--- src/rtl/tinyarch_pkg.sv ---
// Shared tinyarch definitions: default datapath widths and the fetch FSM encoding.
package tinyarch_pkg;
    localparam int PC_W    = 10;
    localparam int INSTR_W = 9;
    localparam int CNT_W   = 16;

    typedef enum logic [1:0] {
        IDLE   = 2'd0,
        RUN    = 2'd1,
        HALTED = 2'd2
    } fetch_state_t;
endpackage

--- src/rtl/fetch_unit.sv ---
// Instruction fetch: drives a synchronous ROM, presents its data with zero bubbles,
// handles stall/branch/halt and counts retired instructions (saturating).
module fetch_unit
    import tinyarch_pkg::*;
#(
    parameter int PC_W    = tinyarch_pkg::PC_W,
    parameter int INSTR_W = tinyarch_pkg::INSTR_W,
    parameter int CNT_W   = tinyarch_pkg::CNT_W
) (
    input  logic               clk,
    input  logic               rst_n,
    input  logic               start,
    input  logic               stall,
    input  logic               branch_taken,
    input  logic [PC_W-1:0]    branch_target,
    input  logic               halt_req,
    output logic [PC_W-1:0]    imem_addr,
    input  logic [INSTR_W-1:0] imem_rdata,
    output logic [INSTR_W-1:0] instr,
    output logic               instr_valid,
    output logic [PC_W-1:0]    pc,
    output logic               done,
    output logic [CNT_W-1:0]   retired
);

    fetch_state_t      state;
    logic [PC_W-1:0]   next_addr;
    logic [CNT_W-1:0]  retired_inc;

    // The address issued now is what pc becomes at the edge, so pc always
    // names the word the ROM returns on the following cycle.
    always_comb begin
        next_addr = '0;
        case (state)
            RUN: begin
                if (stall || halt_req) next_addr = pc;
                else if (branch_taken) next_addr = branch_target;
                else                   next_addr = pc + PC_W'(1);
            end
            HALTED:  next_addr = start ? '0 : pc;
            default: next_addr = '0;
        endcase
    end

    assign imem_addr   = next_addr;
    assign instr       = imem_rdata;
    assign instr_valid = (state == RUN);
    assign retired_inc = (retired == {CNT_W{1'b1}}) ? retired : retired + CNT_W'(1);

    always_ff @(posedge clk or negedge rst_n) begin
        if (!rst_n) begin
            state   <= IDLE;
            pc      <= '0;
            retired <= '0;
            done    <= 1'b0;
        end else begin
            case (state)
                RUN: begin
                    pc <= next_addr;
                    if (!stall) begin
                        retired <= retired_inc;
                        if (halt_req) begin
                            state <= HALTED;
                            done  <= 1'b1;
                        end
                    end
                end
                default: begin
                    if (start) begin
                        state   <= RUN;
                        pc      <= '0;
                        retired <= '0;
                        done    <= 1'b0;
                    end
                end
            endcase
        end
    end

endmodule

--- config.mk ---
export PLATFORM = ihp-sg13g2
export DESIGN_NAME = fetch_unit
export DESIGN_NICKNAME = d
export VERILOG_FILES = /design/src/rtl/tinyarch_pkg.sv /design/src/rtl/fetch_unit.sv
export SDC_FILE = /design/constraint.sdc
export NUM_CORES = 1
export LEC_CHECK = 0
export BUFFER_PORTS_ARGS = -buffer_cell sg13g2_buf_2
export CAP_MARGIN = 15
export CORE_MARGIN = 20
export CORE_UTILIZATION = 48
export CTS_BUF_LIST = sg13g2_buf_8
export DETAILED_ROUTE_END_ITERATION = 10
export GPL_TIMING_DRIVEN = 0
export PLACE_DENSITY_LB_ADDON = 0.3
export SYNTH_ARGS = -nofsm -noshare
export SYNTH_HDL_FRONTEND = slang
export SYNTH_SLANG_ARGS = --single-unit
--- constraint.sdc ---
create_clock -name clk -period 1.2 [get_ports clk]
set_input_delay 0.3 -clock clk [delete_from_list [all_inputs] [get_ports clk]]
set_output_delay 0.3 -clock clk [all_outputs]
set_load 0.05 [all_outputs]
# ---- Word-level counts from Yosys, hierarchy flattened
# Cells that the tools add are included.
dict set report totals {
  word_cells 33
  reg_bits 29
  mem_bits_ro 0
  inputBits 25
  ramBits 0
  mem_count 0
  out_inout_bits 47
  latchBits 0
}
dict set report classes {
  n_mul 0
  shift 0
  n_mux 17
  n_lt_le_gt_ge 0
  addsub 2
  n_reduce_logical 4
  n_bitwise 0
  eq_ne 6
  div_mod_pow 0
}
# op count
set ops {}
lappend ops {{$mux W16} 4}
lappend ops {{$mux W10} 4}
lappend ops {{$pmux W10 S2} 1}
lappend ops {{$add A16 B1 Y16 const B} 1}
lappend ops {{$eq A16 B16 Y1 const B} 1}
lappend ops {{$add A10 B1 Y10 const B} 1}
lappend ops {{$mux W2} 4}
lappend ops {{$ne A2 B2 Y1 const B} 3}
lappend ops {{$reduce_and A3 Y1} 2}
lappend ops {{$mux W1} 4}
lappend ops {{$eq A2 B1 Y1 const B} 1}
lappend ops {{$eq A2 B2 Y1 const B} 1}
lappend ops {{$reduce_bool A2 Y1} 1}
lappend ops {{$logic_or A1 B1 Y1} 1}

# ---- Depth between registers and ports, before layout
# Gate-level depths: netlist (run 1).
dict set report logic_depth {
  word_depth 5
  depth_mapped 7
}

# ---- Worst setup path before layout (run 1)
# OpenSTA, ideal clock, no wires.
dict set report synth_timing {
  path_type {flip-flop to output port}
  from {register pc[0]}
  to {output imem_addr[8]}
  stages_incl_launch_ff 6
  t_required_ps 900
  arrival_ps 1444
  n_path_buf 1
  path_slack_ps -544
  cell_sequence {dfrbpq_1 -> buf_2 -> and4_1 -> and4_1 -> mux2_1 -> o21ai_1}
}
dict set report synth_between {
  elab_chain_len 4
}
# item line
set synth_rtl {}
lappend synth_rtl {{from (decl)} fetch_unit.sv:21} ;# output logic [PC_W-1:0] pc,
lappend synth_rtl {{from (signal assigned)} fetch_unit.sv:59} ;# pc <= next_addr;
lappend synth_rtl {{$add A10 B1 Y10} fetch_unit.sv:38} ;# else next_addr = pc + PC_W'(1);
lappend synth_rtl {{$mux W10} fetch_unit.sv:37} ;# else if (branch_taken) next_addr = branch_target;
lappend synth_rtl {{$mux W10} fetch_unit.sv:36} ;# if (stall || halt_req) next_addr = pc;
lappend synth_rtl {{$pmux W10 S2} fetch_unit.sv:34} ;# case (state)
lappend synth_rtl {{to (decl)} fetch_unit.sv:17} ;# output logic [PC_W-1:0] imem_addr,
# No other way between the ends.

# ---- Final worst setup path (run 1)
dict set report layout_timing {
  from {register pc[0]}
  to {output imem_addr[7]}
}
# Same word-level chain as after synthesis.

==> flow_summary.toml, run 1 <==
[run_status]
status = "finished, violations left"
violations = "setup timing"

[cts]
clockBufferDepth = 2
clk_pin_slew_ps = 30
htreeDepth = 2
postCtsHoldBufs = 0
cts_root_buffer = "buf_8"
insertion_delay_ps = 150
clock-sinks = 28
cts_tree = "done"
cts_made_buffers = 5

[setup_path]
cp_top_family = "buffers and inverters"
cp-start-kind = "register"
cp-end-kind = "primary output"
crit_path_frequent_cell = "buf_8"
path_class = "register to primary output"
worst_path_max_delay_cell = "dfrbpq_2"
cp.required_ps = 900
path_max_fanout = 6
crit_chain = "buf_8 -> nand4_1 -> buf_2 -> buf_8 -> nor2_2 -> a21o_1 -> a21oi_2 -> a21oi_2 -> buf_8"
max_stage_delay_ps = 190
arrival_ps = 1270
path_buf_inv = 4

[place]
numPortBuffers = 62
place_area_um2 = 4060
dpl_worst_slack_ps = -430
dpl.hpwl_mm = 6.42
place.gp.congestion = 0.540

[pwr]
p_leak_nw = 139
power_mw = 3.39
p_per_area_nw_per_um2 = 659
ir_drop_v = 0.00912

[drt]
drt-total-wl_mm = 9.87
drtAntennaViolNets = 0
first_pass_iters = 4
drt_iter0_markers = 124
wl_per_cell_um = 26.8
via_per_inst = 6.22
drc = 0
vias = 2295

[floorplanning]
ios = 72
die_h_um = 123
start_util_pct = 50.6
design.die.area_um2 = 15200
core_um2 = 6550
die_x_um = 123
rows = 21
taps = 0

[synthesis]
netlist_top_cells_area = "dfrbpq_1 41%, o21ai_1 7.4%, a21o_1 6.5%"
synth_ff_type = "dfrbpq_1"
synth-simple-area-share_pct = 26.8
synthMuxAreaShare_pct = 1.70
synth_xor_area_share_pct = 0
yosysWarnings = 1
ys_seq_area_share_pct = 41.4
netlist_area_um2 = 3310
syn_inst = 235
synth_cell_types = 27
synth_top_area_share_pct = 41.4
syn_avg_cell_area_um2 = 14.1
synth.net_count = 260
synth_compound_area_share_pct = 23.8
ys_ff_latch = 28
synth_top_area_cell = "dfrbpq_1"
yosysMostFrequentCell = "dfrbpq_1"
synth_common_cells = "28 x dfrbpq_1, 27 x o21ai_1, 23 x a21oi_1"
synth_comb_area_leader = "simple AND/OR/NAND/NOR gates"

[global_route]
grt_usage_pct = 8.15
antenna_found_initial = 0
grt.overflow.total = 0
grt_pass1_vias = 2110
grt_pass1_wl_mm = 13.9
grt_max_degree = 9

[timing]
setup_viol = 12
rsz0062_at_grt = "yes"
hold_viol = 0
skew_ps = 3.24
drv_fanout = 0
min_period_ps = 1570
tightest_slew_ps = 262
slew_violations = 0
layout_setup_ws_ps = -372
max_freq_mhz = 636
slew_headroom_pct = 89.6
period_share_pct = 131

[cells_and_area]
ff_latch_area_um2 = 1390
fill_cells = 256
nets = 393
n_antenna_cell = 0
drive_gt1_share_pct = 38.2
syn_to_final_growth_pct = 55.3
utilization_pct = 78.6
multi_input_area_um2 = 1900
final_area_um2 = 5150

[job]
drv_cap = 0

[worst_hold_path]
hold_path.class = "register to register"
==> cell type report <==
type | count | share of cell area, %
Multi-Input combinational cell | 179 | 36.9
Clock buffer | 5 | 2.29
Clock inverter | 3 | 0.317
Sequential cell | 28 | 27.0
Buffer | 18 | 4.33
Timing Repair Buffer | 127 | 28.2
Inverter | 9 | 0.987
==> stage by stage <==
step	TNS, ps	hold WS [ps]	instances
finish	-3170	325	369
global route	-3940	343	369
CTS	-2680	289	361
detailed placement	-4760	296	313
global placement	-2800	296	297
floorplan	-1210	299	235
==> what timing repair did <==
action                     CTS  global route
resized for setup           59            33
pin swaps                   16            25
setup buffers               42            22
setup endpoints to repair   23            26
==> per-layer routing <==
| layer | up-vias | share of wire, % | wire length [um] | GRT usage [%] |
|---|---|---|---|---|
| Metal5 | - | 0.12 | 12 | 0 |
| Metal4 | 2 | 6.4 | 630 | 0.369 |
| Metal3 | 97 | 42 | 4180 | 12.5 |
| Metal2 | 1079 | 51 | 5050 | 20.8 |
| Metal1 | 1117 | - | - | - |
==> power breakdown <==
| group | switching [mW] | internal (mW) |
|---|---|---|
| sequential | 0.0985 | 1.46 |
| combinational | 0.754 | 0.527 |
| clock | 0.234 | 0.316 |
| total | 1.09 | 2.30 |
==> cell usage in the layout, fill, tap and decap left out, types with 5 or more instances in the layout <==
cell type  netlist  routed
buf_2            3      63
buf_1           15      56
o21ai_1         27      27
buf_8            1      23
nand2_1         22      19
dfrbpq_1        28      18
a21o_1          17      14
a21oi_1         23      13
nor2_1          20      12
inv_1            9      11
a21oi_2          0      10
dfrbpq_2         0      10
and2_1          10       9
nor2_2           0       8
nor3_1          10       8
nand2b_1         7       7
a22oi_1          7       7
buf_16           0       5
and4_1           5       5
nand4_1          5       5
==> cells by family after synthesis <==
kind of cell	count (synthesis)
DFF	28
AOI/OAI and AO/OA	77
muxes	3
and+or+nand+nor	99
buffers and inverters	28
==> final timing paths <==
| path | start | cells past startpoint | slack (ps) | to |
|---|---|---|---|---|
| setup / recovery | pc[0] | 9 | -370 | imem_addr[7] |
| hold / removal | retired[13] | 2 | 320 | retired[13] |
| setup reg to reg | pc[0] | 14 | -260 | pc[4] |
| hold reg to reg | retired[13] | 2 | 320 | retired[13] |
| max in group asynchronous | rst_n | 3 | 430 | pc[1] |
| min in group asynchronous | rst_n | 3 | 610 | state[0] |
==> sequential cells by signal, summed over array words and instances, names as in the netlist <==
signal,count
retired,16
state,2
pc,10
==> worst reg2reg max path, delay by kind of cell (launching register included) <==
family / cells / stage delay, ps
buffers and inverters: 9 / 720
AO/OA/AOI/OAI: 3 / 250
AND/OR/NAND/NOR: 2 / 190
flip-flops: 1 / 190
No activity file was read; power rests on OpenSTA's default activity.
==> run 2: changes to the inputs <==
--- a/config.mk
+++ b/config.mk
@@ -5,10 +5,11 @@
 export SDC_FILE = /design/constraint.sdc
 export NUM_CORES = 1
 export LEC_CHECK = 0
+export ABC_AREA = 1
 export BUFFER_PORTS_ARGS = -buffer_cell sg13g2_buf_2
 export CAP_MARGIN = 15
 export CORE_MARGIN = 20
-export CORE_UTILIZATION = 48
+export CORE_UTILIZATION = 47
 export CTS_BUF_LIST = sg13g2_buf_8
 export DETAILED_ROUTE_END_ITERATION = 10
 export GPL_TIMING_DRIVEN = 0
==> flow_summary.toml, run 2 <==
[run_status]
status = "finished, violations left"
violations = "setup timing"

[cts]
cts_root_buffer = "buf_8"
clock-sinks = 28
htreeDepth = 2
insertion_delay_ps = 150
clockBufferDepth = 2
cts_made_buffers = 5
clk_pin_slew_ps = 40
cts_tree = "done"

[cells_and_area]
n_antenna_cell = 0
nets = 456
drive_gt1_share_pct = 37.7
top_register = "retired"
syn_to_final_growth_pct = 67.3
largest_register_ff_count = 16
most-common-layout-cells = "96 x buf_1, 55 x buf_2, 34 x o21ai_1, 32 x nand2_2, 29 x nand2_1"
utilization_pct = 83.0
reg.largest.list = "retired x16, pc x10, state x2"
layout_commonest_cell = "buf_1"

[floorplanning]
die_h_um = 123
ios = 72
die_x_um = 123
core_um2 = 6550
design.die.area_um2 = 15200
rows = 21
start_util_pct = 49.6
taps = 0

[timing]
hold_viol = 0
layout_setup_ws_ps = -753
period_share_pct = 163
rsz0062_at_grt = "yes"
max_freq_mhz = 512
tightest_slew_ps = 269
slew_headroom_pct = 89.3
skew_ps = 3.67
slew_violations = 0
tns_ps = -15370
min_period_ps = 1950
setup_viol = 32
drv_fanout = 0

[place]
dpl_worst_slack_ps = -951
dpl.hpwl_mm = 6.70
numPortBuffers = 62
place.gp.congestion = 0.529

[drt]
wl_per_cell_um = 30.4
drc = 0
wl_metal2_mm = 5.93
first_pass_iters = 4
drtAntennaViolNets = 0
drt_iter0_markers = 221
drt-total-wl_mm = 13.1
vias = 2781
via_per_inst = 6.44
wl_metal3_mm = 4.99
wl_metal4_mm = 2.17

[global_route]
use_metal3_pct = 15.2
grt_pass1_vias = 2703
grt_busiest_layer = "Metal2"
grt_use_metal2_pct = 28.3
grt_usage_pct = 11.2
use_metal4_pct = 3.32
antenna_found_initial = 0
grt.overflow.total = 0
grt_pass1_wl_mm = 18.8
grt_max_degree = 9

[synthesis]
syn_avg_cell_area_um2 = 12.5
netlist_area_um2 = 3250
synth_top_area_cell = "dfrbpq_1"
synth_top_area_share_pct = 42.2
synth_common_cells = "58 x nand2_1, 34 x o21ai_1, 29 x inv_1"
synth_cell_types = 20
synth_ff_type = "dfrbpq_1"
synth.net_count = 285
yosysMostFrequentCell = "nand2_1"
ys_ff_latch = 28
yosysWarnings = 1
syn_inst = 260
ys_seq_area_share_pct = 42.2
netlist_top_cells_area = "dfrbpq_1 42%, nand2_1 13%, o21ai_1 9.5%"

[worst_hold_path]
hold_path.class = "register to register"
worstHoldStart = "retired[7]"

[setup_path]
worst_path_max_delay_cell = "dfrbpq_2"
worstReg2RegEnd = "pc[7]"
cp.required_ps = 1220
path_max_fanout = 2
arrival_ps = 1970
crit_path_end = "pc[7]"
critPathLaunch = "pc[1]"
max_stage_delay_ps = 190
crit_chain = "nand2_2 -> nor2_2 -> inv_2 -> nor2_2 -> inv_2 -> nor2b_2 -> nand2_2 -> buf_1 -> o21ai_1 -> nand2_1 -> a21oi_1 -> o21ai_1 -> buf_1 -> buf_1 -> buf_1 -> buf_1 -> buf_1 -> buf_1 -> buf_1 -> buf_1 -> o21ai_1"
reg2reg_from = "pc[1]"
crit_path_frequent_cell = "buf_1"
rrSetupSlack_ps = -750
cp-end-kind = "register"
cp-start-kind = "register"
rr_worst_depth = 21
path_class = "register to register"

[pwr]
p_leak_nw = 128
ir_drop_v = 0.0101
p_per_area_nw_per_um2 = 968
power_mw = 5.26

[job]
drv_cap = 0
run 2: cell types whose count changed after synthesis, moves of 4 or more:
| cell | delta |
|---|---|
| nand2_1 | +36 |
| inv_1 | +20 |
| nand3_1 | +16 |
| a21o_1 | -15 |
| and2_1 | -10 |
| a21oi_1 | -7 |
| o21ai_1 | +7 |
| a22oi_1 | -6 |
| and4_1 | -5 |
| nor3_1 | +4 |
| nor4_1 | -4 |
run 2: critical path: cells and delay by family, from the launching register on:
family | cells | cell delay (ps)
simple gates | 6 | 450
compound gates | 4 | 390
buf+inv | 11 | 770
flops | 1 | 190
run 2: layer usage:
layer   up-vias  share of wire (%)
Metal5        -               0.34
Metal4       13                 17
Metal3      258                 38
Metal2     1298                 45
Metal1     1212                  -
run 2: report_power, final:
part           internal [mW]  switching (mW)  total, mW
clock                  0.317           0.274      0.591
combinational           1.25            1.71       2.96
sequential              1.58           0.138       1.71
total                   3.14            2.12       5.26
run 2: how the worst min path moves through the flow:
stage,to,cells after the start
4_1_cts,state[0],2
3_5_place_dp,retired[0],2
2_1_floorplan,state[0],2
5_1_grt,retired[9],2
3_3_place_gp,retired[0],2
6_report,retired[7],2
run 2: layout make-up:
type                    instances  area [um2]
multi-input cells             187        1810
repair buffers                164        1690
flip-flops and latches         28        1390
fillers                       223        1120
plain buffers                  16         221
inverters                      29         196
clock buffers                   5         118
clock inverters                 3        16.3
run 2: per-stage QoR:
stage | cells | area [um2] | hold WS (ps)
after floorplan | 260 | 3320 | 304
after global placement | 322 | 3880 | 298
after detailed placement | 338 | 4000 | 301
after CTS | 445 | 5230 | 312
after global routing | 432 | 5440 | 362
final | 432 | 5440 | 338
run 2: logic make-up after synthesis:
kind of cell    share of synthesized area (%)
xor+xnor                                0.447
simple gates                             33.6
buf+inv                                  8.71
compound gates                           15.1
flops                                    42.2
run 2: timing repair:
action	in CTS	in global routing
hold buffers	0	0
setup buffers	124	20
pin swaps	17	21
endpoints found under the setup margin	36	38
resized for setup	64	50
hold endpoints to repair	0	0
==> run 3: changes to the inputs <==
--- a/config.mk
+++ b/config.mk
@@ -8,6 +8,7 @@
 export ABC_AREA = 1
 export BUFFER_PORTS_ARGS = -buffer_cell sg13g2_buf_2
 export CAP_MARGIN = 15
+export CORE_ASPECT_RATIO = 0.6
 export CORE_MARGIN = 20
 export CORE_UTILIZATION = 47
 export CTS_BUF_LIST = sg13g2_buf_8
==> flow_summary.toml, run 3 (synthesis results as in run 2) <==
[global_route]
antenna_found_initial = 0
grt_usage_pct = 9.45
grt_pass1_wl_mm = 16.4
grt.overflow.total = 0
grt_pass1_vias = 2439
grt_max_degree = 9

[pwr]
p_leak_nw = 131
ir_drop_v = 0.0153
p_per_area_nw_per_um2 = 963

[floorplanning]
ios = 72
die_x_um = 147
start_util_pct = 50.2
die_h_um = 104
rows = 16
taps = 0
core_um2 = 6470
design.die.area_um2 = 15400

[cts]
cts_tree = "done"
cts_made_buffers = 5
postCtsHoldBufs = 0
clock-sinks = 28
cts_root_buffer = "buf_8"
clk_pin_slew_ps = 30
clockBufferDepth = 2
insertion_delay_ps = 150
htreeDepth = 2

[setup_path]
path_max_fanout = 3
arrival_ps = 1700
cp-end-kind = "primary output"
cp-start-kind = "register"
reg2reg_from = "retired[2]"
worstReg2RegEnd = "retired[4]"
cp.required_ps = 900
path_class = "register to primary output"
rrSetupSlack_ps = -660
rr_worst_depth = 15

[timing]
drv_fanout = 0
tightest_slew_ps = 250
max_freq_mhz = 499
finalHoldWorstSlack_ps = 322
rsz0062_at_grt = "yes"
skew_ps = 3.29
layout_setup_ws_ps = -802
period_share_pct = 167
min_period_ps = 2000
slew_violations = 0
slew_headroom_pct = 90.0
hold_viol = 0
setup_viol = 31

[run_status]
violations = "setup timing"
status = "finished, violations left"

[place]
place.gp.congestion = 0.519
dpl.hpwl_mm = 6.86
numPortBuffers = 62
place_area_um2 = 4000

[cells_and_area]
reg.largest.list = "retired x16, pc x10, state x2"
fill_cells = 222
largest_register_ff_count = 16
drive_gt1_share_pct = 39.3
utilization_pct = 81.9
nets = 439
layout_commonest_cell = "buf_1"
final_area_um2 = 5300
most-common-layout-cells = "78 x buf_1, 55 x buf_2, 34 x nand2_2, 34 x o21ai_1, 27 x nand2_1"
syn_to_final_growth_pct = 63.2
n_antenna_cell = 0
top_register = "retired"

[drt]
drt-total-wl_mm = 12.5
first_pass_iters = 5
drtAntennaViolNets = 0
wl_per_cell_um = 30.2
drt_iter0_markers = 308
vias = 2690
drc = 0
via_per_inst = 6.48

[worst_hold_path]
holdPathStages = 2
hold_end = "retired[3]"
hold_path.class = "register to register"
worstHoldStart = "retired[3]"

[job]
drv_cap = 0
[run 3: changes by cell type in the layout (fill, tap and decap cells not counted), moves of 2 or more]
cell and delta:
inv_4 -2, nand2_1 -2, a21oi_1 +3, buf_1 -18, a21oi_2 -3, inv_2 +2, nand2_2 +2, buf_8 +3
[run 3: per-layer routing]
metal | vias up | global-route usage (%) | routed length, um
Metal1 | 1175 | - | -
Metal2 | 1180 | 23.5 | 5390
Metal3 | 293 | 14.8 | 5170
Metal4 | 42 | 0.830 | 1810
Metal5 | - | 0 | 170
[run 3: report_power, final]
part	total (mW)	switching, mW	internal [mW]
registers	1.71	0.133	1.58
logic	2.83	1.64	1.19
clock network	0.562	0.245	0.316
[run 3: what timing repair did]
action,4_1_cts,5_1_grt
resized for setup,86,34
pin swaps,18,18
setup endpoints to repair,38,33
setup buffers,64,28
[run 3: through the flow]
step           total power, mW  TNS (ps)  setup slack (ps)  std cells
6_report                  5.11    -16050              -802        415
5_1_grt                   5.28    -18840              -871        415
4_1_cts                   4.74    -10670              -532        402
3_5_place_dp              3.45    -18550              -969        339
3_3_place_gp              3.34    -14710              -768        322
2_1_floorplan             2.85    -10780              -550        260
[run 3: layout make-up]
type | count | area, um2 | area share, %
flip-flops and latches | 28 | 1390 | 26.2
inverters | 29 | 189 | 3.56
multi-input cells | 187 | 1800 | 34.0
plain buffers | 15 | 198 | 3.73
clock inverters | 3 | 16.3 | 0.308
repair buffers | 148 | 1590 | 30.0
clock buffers | 5 | 118 | 2.22
[run 3: critical path, stage by stage (launching register included)]
cell      delay (ps)
dfrbpq_2         190
nand2_2           60
nor2_2            60
inv_2             40
nor2_2            70
inv_2             40
nor2b_2           70
nand2_2           90
nor3_2           170
buf_1            120
xnor2_1           70
a21oi_1          120
a21oi_1           60
nand2b_1         140
o21ai_1           80
buf_4            160
[run 3: worst max-delay path by stage]
stage | to | depth (start not counted) | start | slack [ps]
after floorplan | retired[4] | 12 | retired[0] | -550
after global placement | retired[2] | 12 | retired[0] | -770
after detailed placement | retired[2] | 13 | retired[0] | -970
after CTS | imem_addr[9] | 15 | pc[0] | -530
after global routing | imem_addr[8] | 15 | pc[0] | -870
final | imem_addr[8] | 15 | pc[0] | -800
